$ cat config.mk
export PLATFORM = ihp-sg13g2
export DESIGN_NAME = uart_tx_flat
export DESIGN_NICKNAME = d
export VERILOG_FILES = /design/src/rtl/uart_tx_if.sv /design/src/rtl/uart_tx.sv /design/src/flat_wrapper.sv
export SDC_FILE = /design/constraint.sdc
export NUM_CORES = 1
export LEC_CHECK = 0
export BUFFER_PORTS_ARGS = -buffer_cell sg13g2_buf_2
export CAP_MARGIN = 30
export CELL_PAD_IN_SITES_DETAIL_PLACEMENT = 0
export CELL_PAD_IN_SITES_GLOBAL_PLACEMENT = 1
export CORE_MARGIN = 17
export CORE_UTILIZATION = 45
export CTS_CLUSTER_DIAMETER = 120
export DETAILED_ROUTE_END_ITERATION = 16
export PLACE_DENSITY_LB_ADDON = 0.1
export SYNTH_ARGS = -nofsm -noshare
export SYNTH_HDL_FRONTEND = slang
export SYNTH_SLANG_ARGS = --single-unit
$ cat constraint.sdc
create_clock -name clk -period 2.2 [get_ports clk]
set_input_delay 0.22 -clock clk [delete_from_list [all_inputs] [get_ports clk]]
set_output_delay 0.22 -clock clk [all_outputs]
set_load 0.01 [all_outputs]
$ cat src/rtl/uart_tx_if.sv
// Byte-write and serial-line signals of the buffered UART transmitter.
// The slave modport is the transmitter side and the master modport is the producer side.
interface uart_tx_if #(
  parameter int FIFO_DEPTH = 4
);
  localparam int LW = $clog2(FIFO_DEPTH) + 1;

  logic          wr_en;
  logic [7:0]    din;
  logic          full;
  logic [LW-1:0] level;
  logic          overflow;
  logic          mosi;
  logic          busy;
  logic          done;

  modport master (
    output wr_en, din,
    input  full, level, overflow, mosi, busy, done
  );

  modport slave (
    input  wr_en, din,
    output full, level, overflow, mosi, busy, done
  );
endinterface

$ cat src/rtl/uart_tx.sv
// Buffered 8N1 UART transmitter: a small FIFO feeds a serialiser.
// An optional idle gap follows each stop bit.
module uart_tx #(
  parameter int CLKS_PER_BIT = 1,
  parameter int FIFO_DEPTH   = 4,
  parameter int IDLE_GAP     = 0
) (
  input  logic    clk,
  input  logic    rst_n,
  uart_tx_if.slave tx
);
  localparam int PW = $clog2(FIFO_DEPTH);
  localparam int LW = PW + 1;

  typedef enum logic [2:0] {S_IDLE, S_START, S_DATA, S_STOP, S_GAP} state_t;

  state_t        state_q, state_d;
  logic [7:0]    mem_q [FIFO_DEPTH];
  logic [7:0]    mem_d [FIFO_DEPTH];
  logic [PW-1:0] wr_ptr_q, wr_ptr_d, rd_ptr_q, rd_ptr_d;
  logic [LW-1:0] level_q, level_d;
  logic          full_q, full_d;
  logic          overflow_q, overflow_d;
  logic          mosi_q, mosi_d;
  logic [7:0]    shift_q, shift_d;
  logic [7:0]    clk_cnt_q, clk_cnt_d;
  logic [2:0]    bit_cnt_q, bit_cnt_d;
  logic [3:0]    gap_cnt_q, gap_cnt_d;

  logic push, pop, bit_end;

  // full_q is the registered flag, so a write is dropped even if a pop frees a slot this cycle
  assign push    = tx.wr_en && !full_q;
  assign pop     = (state_q == S_IDLE) && (level_q != '0);
  assign bit_end = (clk_cnt_q == 8'(CLKS_PER_BIT - 1));

  always_comb begin
    mem_d      = mem_q;
    wr_ptr_d   = wr_ptr_q;
    rd_ptr_d   = rd_ptr_q;
    level_d    = level_q;
    overflow_d = tx.wr_en && full_q;
    if (push) begin
      mem_d[wr_ptr_q] = tx.din;
      wr_ptr_d        = wr_ptr_q + PW'(1);
    end
    if (pop) rd_ptr_d = rd_ptr_q + PW'(1);
    case ({push, pop})
      2'b10:   level_d = level_q + LW'(1);
      2'b01:   level_d = level_q - LW'(1);
      default: level_d = level_q;
    endcase
    full_d = (level_d == LW'(FIFO_DEPTH));
  end

  always_comb begin
    state_d   = state_q;
    shift_d   = shift_q;
    clk_cnt_d = bit_end ? 8'd0 : clk_cnt_q + 8'd1;
    bit_cnt_d = bit_cnt_q;
    gap_cnt_d = gap_cnt_q;
    case (state_q)
      S_IDLE: begin
        clk_cnt_d = 8'd0;
        gap_cnt_d = 4'd0;
        if (pop) begin
          shift_d   = mem_q[rd_ptr_q];
          bit_cnt_d = 3'd0;
          state_d   = S_START;
        end
      end
      S_START: if (bit_end) state_d = S_DATA;
      S_DATA: begin
        if (bit_end) begin
          shift_d   = {1'b0, shift_q[7:1]};
          bit_cnt_d = bit_cnt_q + 3'd1;
          if (bit_cnt_q == 3'd7) state_d = S_STOP;
        end
      end
      S_STOP: if (bit_end) state_d = (IDLE_GAP > 0) ? S_GAP : S_IDLE;
      S_GAP: begin
        if (bit_end) begin
          gap_cnt_d = gap_cnt_q + 4'd1;
          if (gap_cnt_q == 4'(IDLE_GAP - 1)) state_d = S_IDLE;
        end
      end
      default: state_d = S_IDLE;
    endcase
    // line level is registered, so it follows the state being entered
    case (state_d)
      S_START: mosi_d = 1'b0;
      S_DATA:  mosi_d = shift_d[0];
      default: mosi_d = 1'b1;
    endcase
  end

  always_ff @(posedge clk) begin
    if (!rst_n) begin
      state_q    <= S_IDLE;
      wr_ptr_q   <= '0;
      rd_ptr_q   <= '0;
      level_q    <= '0;
      full_q     <= 1'b0;
      overflow_q <= 1'b0;
      mosi_q     <= 1'b1;
      shift_q    <= 8'd0;
      clk_cnt_q  <= 8'd0;
      bit_cnt_q  <= 3'd0;
      gap_cnt_q  <= 4'd0;
    end else begin
      state_q    <= state_d;
      wr_ptr_q   <= wr_ptr_d;
      rd_ptr_q   <= rd_ptr_d;
      level_q    <= level_d;
      full_q     <= full_d;
      overflow_q <= overflow_d;
      mosi_q     <= mosi_d;
      shift_q    <= shift_d;
      clk_cnt_q  <= clk_cnt_d;
      bit_cnt_q  <= bit_cnt_d;
      gap_cnt_q  <= gap_cnt_d;
    end
  end

  // storage needs no reset: the pointers and level define what is valid
  always_ff @(posedge clk) begin
    mem_q <= mem_d;
  end

  assign tx.full     = full_q;
  assign tx.level    = level_q;
  assign tx.overflow = overflow_q;
  assign tx.mosi     = mosi_q;
  assign tx.busy     = (state_q != S_IDLE);
  assign tx.done     = (state_q == S_STOP) && bit_end;
endmodule

$ cat src/flat_wrapper.sv
// flat-port wrapper written by rule: the top's interface ports become plain ports
module uart_tx_flat 
#(
  parameter int CLKS_PER_BIT = 1,
  parameter int FIFO_DEPTH   = 4,
  parameter int IDLE_GAP     = 0
)
  (clk, rst_n, tx_wr_en, tx_din, tx_full, tx_level, tx_overflow, tx_mosi, tx_busy, tx_done);
  uart_tx_if #(.FIFO_DEPTH(FIFO_DEPTH)) tx_i ();
  input  logic clk;
  input  logic rst_n;
  input wire logic [$bits(tx_i.wr_en)-1:0] tx_wr_en;
  input wire logic [$bits(tx_i.din)-1:0] tx_din;
  output wire logic [$bits(tx_i.full)-1:0] tx_full;
  output wire logic [$bits(tx_i.level)-1:0] tx_level;
  output wire logic [$bits(tx_i.overflow)-1:0] tx_overflow;
  output wire logic [$bits(tx_i.mosi)-1:0] tx_mosi;
  output wire logic [$bits(tx_i.busy)-1:0] tx_busy;
  output wire logic [$bits(tx_i.done)-1:0] tx_done;
  assign tx_i.wr_en = tx_wr_en;
  assign tx_i.din = tx_din;
  assign tx_full = tx_i.full;
  assign tx_level = tx_i.level;
  assign tx_overflow = tx_i.overflow;
  assign tx_mosi = tx_i.mosi;
  assign tx_busy = tx_i.busy;
  assign tx_done = tx_i.done;
  uart_tx #(.CLKS_PER_BIT(CLKS_PER_BIT), .FIFO_DEPTH(FIFO_DEPTH), .IDLE_GAP(IDLE_GAP)) u_core (.clk(clk), .rst_n(rst_n), .tx(tx_i));
endmodule
==> impl_results.md, run 1 <==
- R2R Setup Slk: 0.82 ns
- Clock transition at path regs: 0.03 ns
- Failing checks: max-fanout violations
- Maximum clock rate: 0.632 GHz
- N_taps: 0
- Simple-Gate Fraction of Synth Area: 14.8%
- CP startpoint kind: register
- Prevailing post-synth register cell: dfrbpq_1
- Critical path arrival: 1.36 ns
- Unrepaired setup endpoints after global routing: no
- Hold Worst Slack: 0.0582 ns
- Io pins: 19
- Largest net degree at the start of global routing: 17
- Slew headroom: 78.2%
- Post-Route Skew: 0.00372 ns
- Detailed placement HPWL: 6050 um
- Final setup fails: 0
- Post-Layout Inst Area: 0.00686 mm2
- Critical path class: register to primary output
- Grt Metal3 use: 8.96%
- WP data required: 1.98 ns
- Global route overflow: 0
- Die Span Y: 148 um
- Post-DP Area: 0.00641 mm2
- Critical R2R Launch: u_core.clk_cnt_q[4]
- CTS Root Cell: buf_4
- R2R cell count: 5
- Least-Margin Pin Slew: 0.547 ns
- Post-cts resize count: 0
- Initial antenna violation count: 0
- Synthesis-stage register bit count: 68
- Antenna Nets Post-Route: 0
- Critical-path cell list: nor4_1 > nand2_1 > nor3_1 > buf_2
- Initial Util: 46.7%
- Synth Warn #: 1
- First-pass GRT wire length: 14200 um
- Hold buffers post-CTS: 0
- CTS Buf Count: 17
- Standard-cell row count: 29
- Share of layout cells above drive strength 1: 11.6%
- Antenna diode count: 0
- CTS tree: built
- CP Depth: 4
- MaxCap Viol Count: 0
- XOR/XNOR Fraction of Synth Area: 5.25%
- WHS Endpoint: u_core.tx.overflow
- # DRC: 0
- Crit path largest cell delay: 0.28 ns
- Port Buffer Count: 18
- # nets final: 380
- Final Util: 55.3%
- Top Usage Layer GRT: Metal2
- Clock Sink Count: 68
- Mux contribution to synthesized area: 15.3%
- Top cells by area, synth: dfrbpq_1, mux2_1, mux4_1
- Worst setup EP type: primary output
- CP max stage cell: nand2_1
- Status: finished, violations left
- Pins over their fanout limit: 1
- Avg Vias per Cell: 5.44
- Worst hold start: tx_wr_en
- WHS Path Cells: 2
- Post-synth top area share: 57.4%
- H-tree depth: 4
- Worst-Skew Late Latency: 0.33 ns
- Setup slack at placement: 0.818 ns
- RD Place Congestion: 0.455
- Final worst-path setup slack: 0.618 ns
- Die X-Extent: 148 um
- Lkg Pwr: 0.379 uW
- Crit-path max FO: 6
- Setup TNS: 0 ns
- Count of cell types in the netlist: 34
- Largest family of logic cells by synthesized area: multiplexers
- Clock buffer depth: 2
- Core area: 0.0124 mm2
- GR Util All Layers: 5.88%
- Die area: 0.0218 mm2
- Top cell family by delay on the critical path: simple AND/OR/NAND/NOR gates
- Syn avg cell area: 21.7 um2
- Iter 0 DRT Violations: 115
- Worst VDD drop: 16.6 mV
- CP bufs+invs: 1
- Metal4 usage: 0%
- Compound-Gate Fraction of Synth Area: 4.84%
- Dominant cell type by area after synthesis: dfrbpq_1
- RR Endpoint: u_core.tx.mosi
- Fin crit share: 71.9%
- Max Slew Vio Count: 0
- Final Hold Fails: 0
- Hold WC Path Type: primary input to register
- Power density cells: 603 mW/mm2
- Pre-antenna DRT Iters: 4
- Total setup buffers inserted after CTS: 0
- Fillcell total: 674
- Metal2 GRT Util: 15.3%
- Seq/Total Area, Yosys: 57.4%
- Vias in the first global route: 2305
- Wirelength, routed: 8400 um
- Syn-to-layout area delta: 18.3%
- Routed len/inst: 22.2 um
- Syn Std Cell Area: 0.00580 mm2
- Final Critical Period: 1.58 ns
- Mapped Cells: 267
- Vias: 2060
==> per-layer routing <==
metal	wire length, um	share of wire, %
Metal3	3480	41
Metal4	8	0.095
Metal5	0	0
Metal2	4910	59
==> area by class of cell <==
type / count / area [um2] / area share (%)
Inverter: 7 / 38.1 / 0.555
Clock buffer: 17 / 392 / 5.71
Clock inverter: 12 / 65.3 / 0.952
Timing Repair Buffer: 25 / 216 / 3.15
Sequential cell: 68 / 3330 / 48.5
Tie cell: 68 / 494 / 7.19
Multi-Input combinational cell: 182 / 2330 / 33.9
==> cells in the mapped netlist (2+ instances only) <==
library cell and count:
dfrbpq_1 68, mux2_1 32, nor2_1 26, nand2_1 17
xnor2_1 14, a21oi_1 11, nand3_1 11, a22oi_1 8
mux4_1 8, inv_1 7, xor2_1 7, buf_1 6
o21ai_1 6, and2_1 4, nand2b_1 4, nand4_1 4
nor3_1 4, nor2_2 3, nor4_1 3, or2_1 3
a21o_1 2, and3_1 2, and4_1 2, buf_8 2
nor3_2 2, or3_1 2, or4_1 2
==> sequential cells by signal, indices dropped and copies added, names as in the netlist <==
name / flops
u_core.wr_ptr_q: 2
u_core.bit_cnt_q: 3
u_core.tx.level: 3
u_core.clk_cnt_q: 8
u_core.tx.full: 1
u_core.state_q: 3
u_core.rd_ptr_q: 2
u_core.mem_q: 32
u_core.gap_cnt_q: 4
u_core.tx.overflow: 1
u_core.tx.mosi: 1
u_core.shift_q: 8
==> how the worst max path moves through the flow <==
stage | from | end | slack [ns]
after global placement | u_core.clk_cnt_q[0] | u_core.tx.mosi | 0.85
after floorplan | u_core.clk_cnt_q[7] | u_core.tx.mosi | 1.11
final | u_core.clk_cnt_q[2] | tx_done | 0.62
after CTS | u_core.clk_cnt_q[2] | tx_done | 0.55
after detailed placement | u_core.clk_cnt_q[0] | u_core.tx.mosi | 0.82
after global routing | u_core.clk_cnt_q[4] | tx_done | 0.43
==> cell families after synthesis <==
family | after synthesis
other | 1
AOI/OAI and AO/OA | 28
xor gates and xnor gates | 21
DFF | 68
buffers and inverters | 16
and+or+nand+nor | 93
muxes | 40
==> per-stage QoR <==
stage,total power (uW),instances
final,4140,379
after global routing,4350,379
after CTS,4180,379
after detailed placement,3250,350
after global placement,3240,350
after floorplan,3060,334
==> power by group <==
| group | internal, uW | total (uW) | switching, uW |
|---|---|---|---|
| combinational | 458 | 850 | 392 |
| clock | 564 | 914 | 350 |
| sequential | 2210 | 2370 | 162 |
==> cells in the final DEF (no fill, tap or decap), types with 3 or more instances in the layout <==
cell      instances
nand4_1           4
xor2_1            7
buf_1             6
nor3_1            4
buf_2            19
a21oi_1          11
nand2_1          17
inv_1            19
o21ai_1           6
or2_1             3
nor4_1            3
buf_8            16
nand2b_1          4
dfrbpq_1         68
and2_1            4
nand3_1          11
xnor2_1          14
nor2_2            3
mux2_1           32
a22oi_1           8
tiehi            68
mux4_1            8
nor2_1           26
No activity file was read; power rests on OpenSTA's default activity.
==> run 2, diff against run 1 <==
==> constraint.sdc (replaced) <==
create_clock -name clk -period 1.42 [get_ports clk]
set_input_delay 0.142 -clock clk [delete_from_list [all_inputs] [get_ports clk]]
set_output_delay 0.142 -clock clk [all_outputs]
set_load 0.01 [all_outputs]
==> run 2 against run 1 <==
Effect of this change:
- the run still ends with max-fanout violations unresolved
- clock skew shrank 0.0011 ns
- register-to-register slack worse by 0.73 ns
- core utilization up 1.4 points
- highest routed layer unchanged
==> impl_results.md, run 2 (synthesis gave the netlist of run 1 again) <==
- Power density cells: 918 mW/mm2
- Clock buffer depth: 2
- Share of layout cells above drive strength 1: 14.2%
- R2R cell count: 5
- Crit-path max FO: 8
- Initial antenna violation count: 0
- GR Util All Layers: 6.09%
- Worst setup EP type: register
- Hold WC Path Type: primary input to register
- Largest net degree at the start of global routing: 17
- Commonest non-fill, non-tap cell in the layout: tiehi
- CP max stage cell: or4_1
- Critical path arrival: 1.53 ns
- Critical R2R Launch: u_core.clk_cnt_q[0]
- Critical path class: register to register
- Unrepaired setup endpoints after global routing: no
- Initial Util: 46.7%
- WHS Endpoint: u_core.mem_q[11]
- Global route overflow: 0
- Pre-antenna DRT Iters: 4
- Final Critical Period: 1.33 ns
- H-tree depth: 4
- Die area: 0.0218 mm2
- Setup TNS: 0 ns
- Largest register FFs: 32
- Max Slew Vio Count: 0
- Post-Route Skew: 0.00259 ns
- Final Hold Fails: 0
- # nets final: 396
- CTS Buf Count: 17
- Die Span Y: 148 um
- Vias in the first global route: 2370
- Critical-path cell list: or4_1 > nor4_2 > buf_1 > a221oi_1 > a22oi_1
- Worst VDD drop: 9.35 mV
- First-pass GRT wire length: 14800 um
- CP startpoint kind: register
- WHS Path Cells: 2
- Syn-to-layout area delta: 21.2%
- Core area: 0.0124 mm2
- RR Endpoint: u_core.tx.mosi
- RD Place Congestion: 0.454
- Failing checks: max-fanout violations
- Biggest register: u_core.mem_q
- Maximum clock rate: 0.750 GHz
- Standard-cell row count: 29
- MaxCap Viol Count: 0
- Final Util: 56.6%
- Worst hold start: tx_din[3]
- Fin crit share: 93.9%
- Detailed placement HPWL: 6220 um
- Slew headroom: 87.5%
- Wirelength, routed: 8900 um
- Antenna diode count: 0
- Least-Margin Pin Slew: 0.313 ns
- Lkg Pwr: 0.374 uW
- Crit path largest cell delay: 0.26 ns
- Clock transition at path regs: 0.03 ns
- Clock Sink Count: 68
- Metal4 wire length: 157 um
- CTS Root Cell: buf_4
- Antenna Nets Post-Route: 0
- Routed len/inst: 22.5 um
- N_taps: 0
- Largest regs: u_core.mem_q: 32 flops, u_core.clk_cnt_q: 8 flops, u_core.shift_q: 8 flops
- Avg Vias per Cell: 5.48
- Pins over their fanout limit: 1
- Status: finished, violations left
- Final setup fails: 0
- R2R Setup Slk: 0.09 ns
- WP data required: 1.62 ns
- DR WL Metal3: 3650 um
- CTS tree: built
- # DRC: 0
- Commonest cells after routing, fill and taps aside: tiehi, dfrbpq_1, mux2_1, nor2_1, buf_2
- Iter 0 DRT Violations: 75
- Die X-Extent: 148 um
- Worst-Skew Late Latency: 0.33 ns
- Vias: 2164
- Io pins: 19
- Port Buffer Count: 18
- Metal2 Routed Length: 5090 um
run 2: critical path: cells and delay by family, from the launching register on:
family,cells,cell delay (ns)
compound gates,2,0.24
buf+inv,1,0.24
flops,1,0.23
simple gates,2,0.50
run 2: report_power, final:
group	internal [uW]	total [uW]	switching (uW)
clock	872	1410	540
combinational	737	1360	620
sequential	3430	3680	259
run 2: metal layers:
layer	track usage, %	share of wire (%)	vias to the layer above
Metal5	0	0	-
Metal4	0	1.8	0
Metal3	9.26	41	15
Metal2	15.9	57	964
Metal1	-	-	1185
run 2: worst max path at each step:
stage                                    from             end  slack (ns)  cells past startpoint
after floorplan           u_core.clk_cnt_q[7]  u_core.tx.mosi        0.33                      5
after detailed placement  u_core.clk_cnt_q[0]  u_core.tx.mosi        0.11                      5
after global placement    u_core.clk_cnt_q[0]  u_core.tx.mosi        0.15                      5
after global routing      u_core.clk_cnt_q[5]         tx_done       0.005                      5
final                     u_core.clk_cnt_q[0]  u_core.tx.mosi        0.09                      5
after CTS                 u_core.clk_cnt_q[0]         tx_done       0.003                      5
run 2: what timing repair did:
action                     4_1_cts  5_1_grt
gates resized for setup          2        3
hold endpoints to repair         1        0
setup buffers                    0        5
hold buffers                     1        0
pin swaps                        0        3
setup endpoints to repair        1        4
run 2: metrics by stage:
stage / hold slack [ns] / instances / setup WS [ns] / area, um2 / total power, uW
2_1_floorplan: 0.221 / 334 / 0.327 / 6290 / 4740
3_3_place_gp: 0.284 / 360 / 0.150 / 6490 / 5060
3_5_place_dp: 0.285 / 360 / 0.107 / 6490 / 5080
4_1_cts: 0.00947 / 390 / 0.00254 / 6990 / 6520
5_1_grt: 0.00445 / 395 / 0.00456 / 7030 / 6810
6_report: 0.0254 / 395 / 0.0872 / 7030 / 6450
run 2: layout make-up:
cell class	count	area (um2)
Timing Repair Buffer	41	361
Inverter	7	38.1
Tie cell	68	494
Clock buffer	17	392
Sequential cell	68	3330
Clock inverter	12	65.3
Multi-Input combinational cell	182	2350
Fill cell	663	5380
==> run 3, diff against run 2 <==
--- a/config.mk
+++ b/config.mk
@@ -14,6 +14,7 @@
 export CTS_CLUSTER_DIAMETER = 120
 export DETAILED_ROUTE_END_ITERATION = 16
 export PLACE_DENSITY_LB_ADDON = 0.1
+export RECOVER_POWER = 25
 export SYNTH_ARGS = -nofsm -noshare
 export SYNTH_HDL_FRONTEND = slang
 export SYNTH_SLANG_ARGS = --single-unit
==> run 3 against run 2 <==
Effect of this change:
- the run still ends with max-fanout violations unresolved
- core utilization shrank 0.16 points
- sequential power is essentially flat
- non-clock buffer count is the same
- hold slack is essentially flat
- fmax is essentially flat
==> impl_results.md, run 3 (synthesis gave the netlist of run 1 again) <==
- Syn-to-layout area delta: 20.9%
- GR Util All Layers: 6.09%
- Unrepaired setup endpoints after global routing: no
- Clock Sink Count: 68
- RD Place Congestion: 0.454
- Clock power frac: 21.9%
- N_taps: 0
- Initial antenna violation count: 0
- Final std cells w/o fill: 395
- Die Span Y: 148 um
- CTS tree: built
- Clock buffer depth: 2
- Iter 0 DRT Violations: 74
- Largest net degree at the start of global routing: 17
- CTS Root Cell: buf_4
- Slew headroom: 87.4%
- Worst setup EP type: register
- Maximum clock rate: 0.750 GHz
- MaxCap Viol Count: 0
- Detailed placement HPWL: 6220 um
- Final Hold Fails: 0
- Total net switching power: 1420 uW
- Max Slew Vio Count: 0
- Wirelength, routed: 8910 um
- Power density cells: 919 mW/mm2
- Hold WC Path Type: primary input to register
- Commonest non-fill, non-tap cell in the layout: tiehi
- Final Critical Period: 1.33 ns
- Largest regs: u_core.mem_q: 32 flops, u_core.clk_cnt_q: 8 flops, u_core.shift_q: 8 flops
- Pins over their fanout limit: 1
- Vias: 2171
- Port Buffer Count: 18
- Die X-Extent: 148 um
- Top Usage Layer GRT: Metal2
- Post-Place Cells: 360
- Die area: 0.0218 mm2
- Post-DP Area: 0.00649 mm2
- # DRC: 0
- Worst VDD drop: 9.36 mV
- Worst-Skew Late Latency: 0.33 ns
- Critical path arrival: 1.53 ns
- Metal2 GRT Util: 15.9%
- Commonest cells after routing, fill and taps aside: tiehi, dfrbpq_1, mux2_1, nor2_1, buf_1
- R2R cell count: 5
- Antenna Nets Post-Route: 0
- Initial Util: 46.7%
- Switching Share: 22.1%
- Least-Margin Pin Slew: 0.317 ns
- Combinational Power Share: 21.0%
- WHS Path Cells: 2
- Standard-cell row count: 29
- Avg Vias per Cell: 5.50
- Vias in the first global route: 2370
- Failing checks: max-fanout violations
- Io pins: 19
- WP data required: 1.62 ns
- Pre-antenna DRT Iters: 4
- Crit-path max FO: 8
- Setup TNS: 0 ns
- Fin crit share: 93.9%
- First-pass GRT wire length: 14800 um
- Post-Layout Inst Area: 0.00701 mm2
- Status: finished, violations left
- CP startpoint kind: register
- CTS Buf Count: 17
- Biggest register: u_core.mem_q
- Reg power frac: 57.1%
- Int Pwr: 5020 uW
- H-tree depth: 4
- Critical path class: register to register
- Clock transition at path regs: 0.03 ns
- Antenna diode count: 0
- Largest register FFs: 32
- Share of layout cells above drive strength 1: 11.6%
- Grt Metal3 use: 9.26%
- # nets final: 396
- Final setup fails: 0
- Global route overflow: 0
- Lkg Pwr: 0.375 uW
- Core area: 0.0124 mm2
- Metal4 usage: 0%
- Post-Route Skew: 0.00259 ns
- Routed len/inst: 22.6 um
==> run 3: cell count changes in the layout (fill, tap and decap cells not counted) <==
cell and delta:
buf_2 -9, buf_1 +9, nor2b_1 +1, nor2b_2 -1
==> run 3: critical path, cell delays in order (launching register included) <==
cell	delay, ns
dfrbpq_1	0.23
or4_1	0.26
nor4_2	0.24
buf_1	0.24
a221oi_1	0.15
a22oi_1	0.09
==> run 3: final timing paths <==
path	end	slack, ns	startpoint
max	u_core.tx.mosi	0.09	u_core.clk_cnt_q[0]
max reg2reg	u_core.tx.mosi	0.09	u_core.clk_cnt_q[0]
min reg2reg	u_core.gap_cnt_q[3]	0.29	u_core.gap_cnt_q[3]
min	u_core.mem_q[11]	0.03	tx_din[3]
==> run 3: final cells by class <==
type | count | area, um2
clock buffer | 17 | 392
clock inverter | 12 | 65.3
fill | 666 | 5400
inverter | 7 | 38.1
multi-input combinational | 182 | 2350
sequential | 68 | 3330
tie | 68 | 494
timing repair buffer | 41 | 345
==> run 3: power groups by stage <==
stage | logic, uW | clock network, uW | registers, uW
after floorplan | 1120 | 0 | 3620
after global placement | 1340 | 0 | 3720
after detailed placement | 1360 | 0 | 3720
after CTS | 1380 | 1450 | 3690
after global routing | 1510 | 1540 | 3750
final | 1350 | 1410 | 3680
==> run 3: repair_timing <==
item                       4_1_cts  5_1_grt
hold buffers                     1        0
pin swaps                        0        3
gates resized for setup          2        3
hold endpoints to repair         1        0
setup buffers                    0        5
setup endpoints to repair        1        4
==> run 3: routing by layer <==
layer	wire length [um]	part of all wire (%)
Metal2	5120	57
Metal3	3650	41
Metal4	150	1.7
Metal5	0	0
==> run 3: through the flow <==
step	utilization (%)	setup WS (ns)	hold slack [ns]	power, uW
5_1_grt	56.5	0.00456	0.00446	6800
3_5_place_dp	52.3	0.107	0.285	5080
3_3_place_gp	52.3	0.150	0.284	5060
2_1_floorplan	-	0.327	0.221	4740
6_report	56.5	0.0866	0.0254	6450
4_1_cts	56.3	0.00254	0.00947	6520
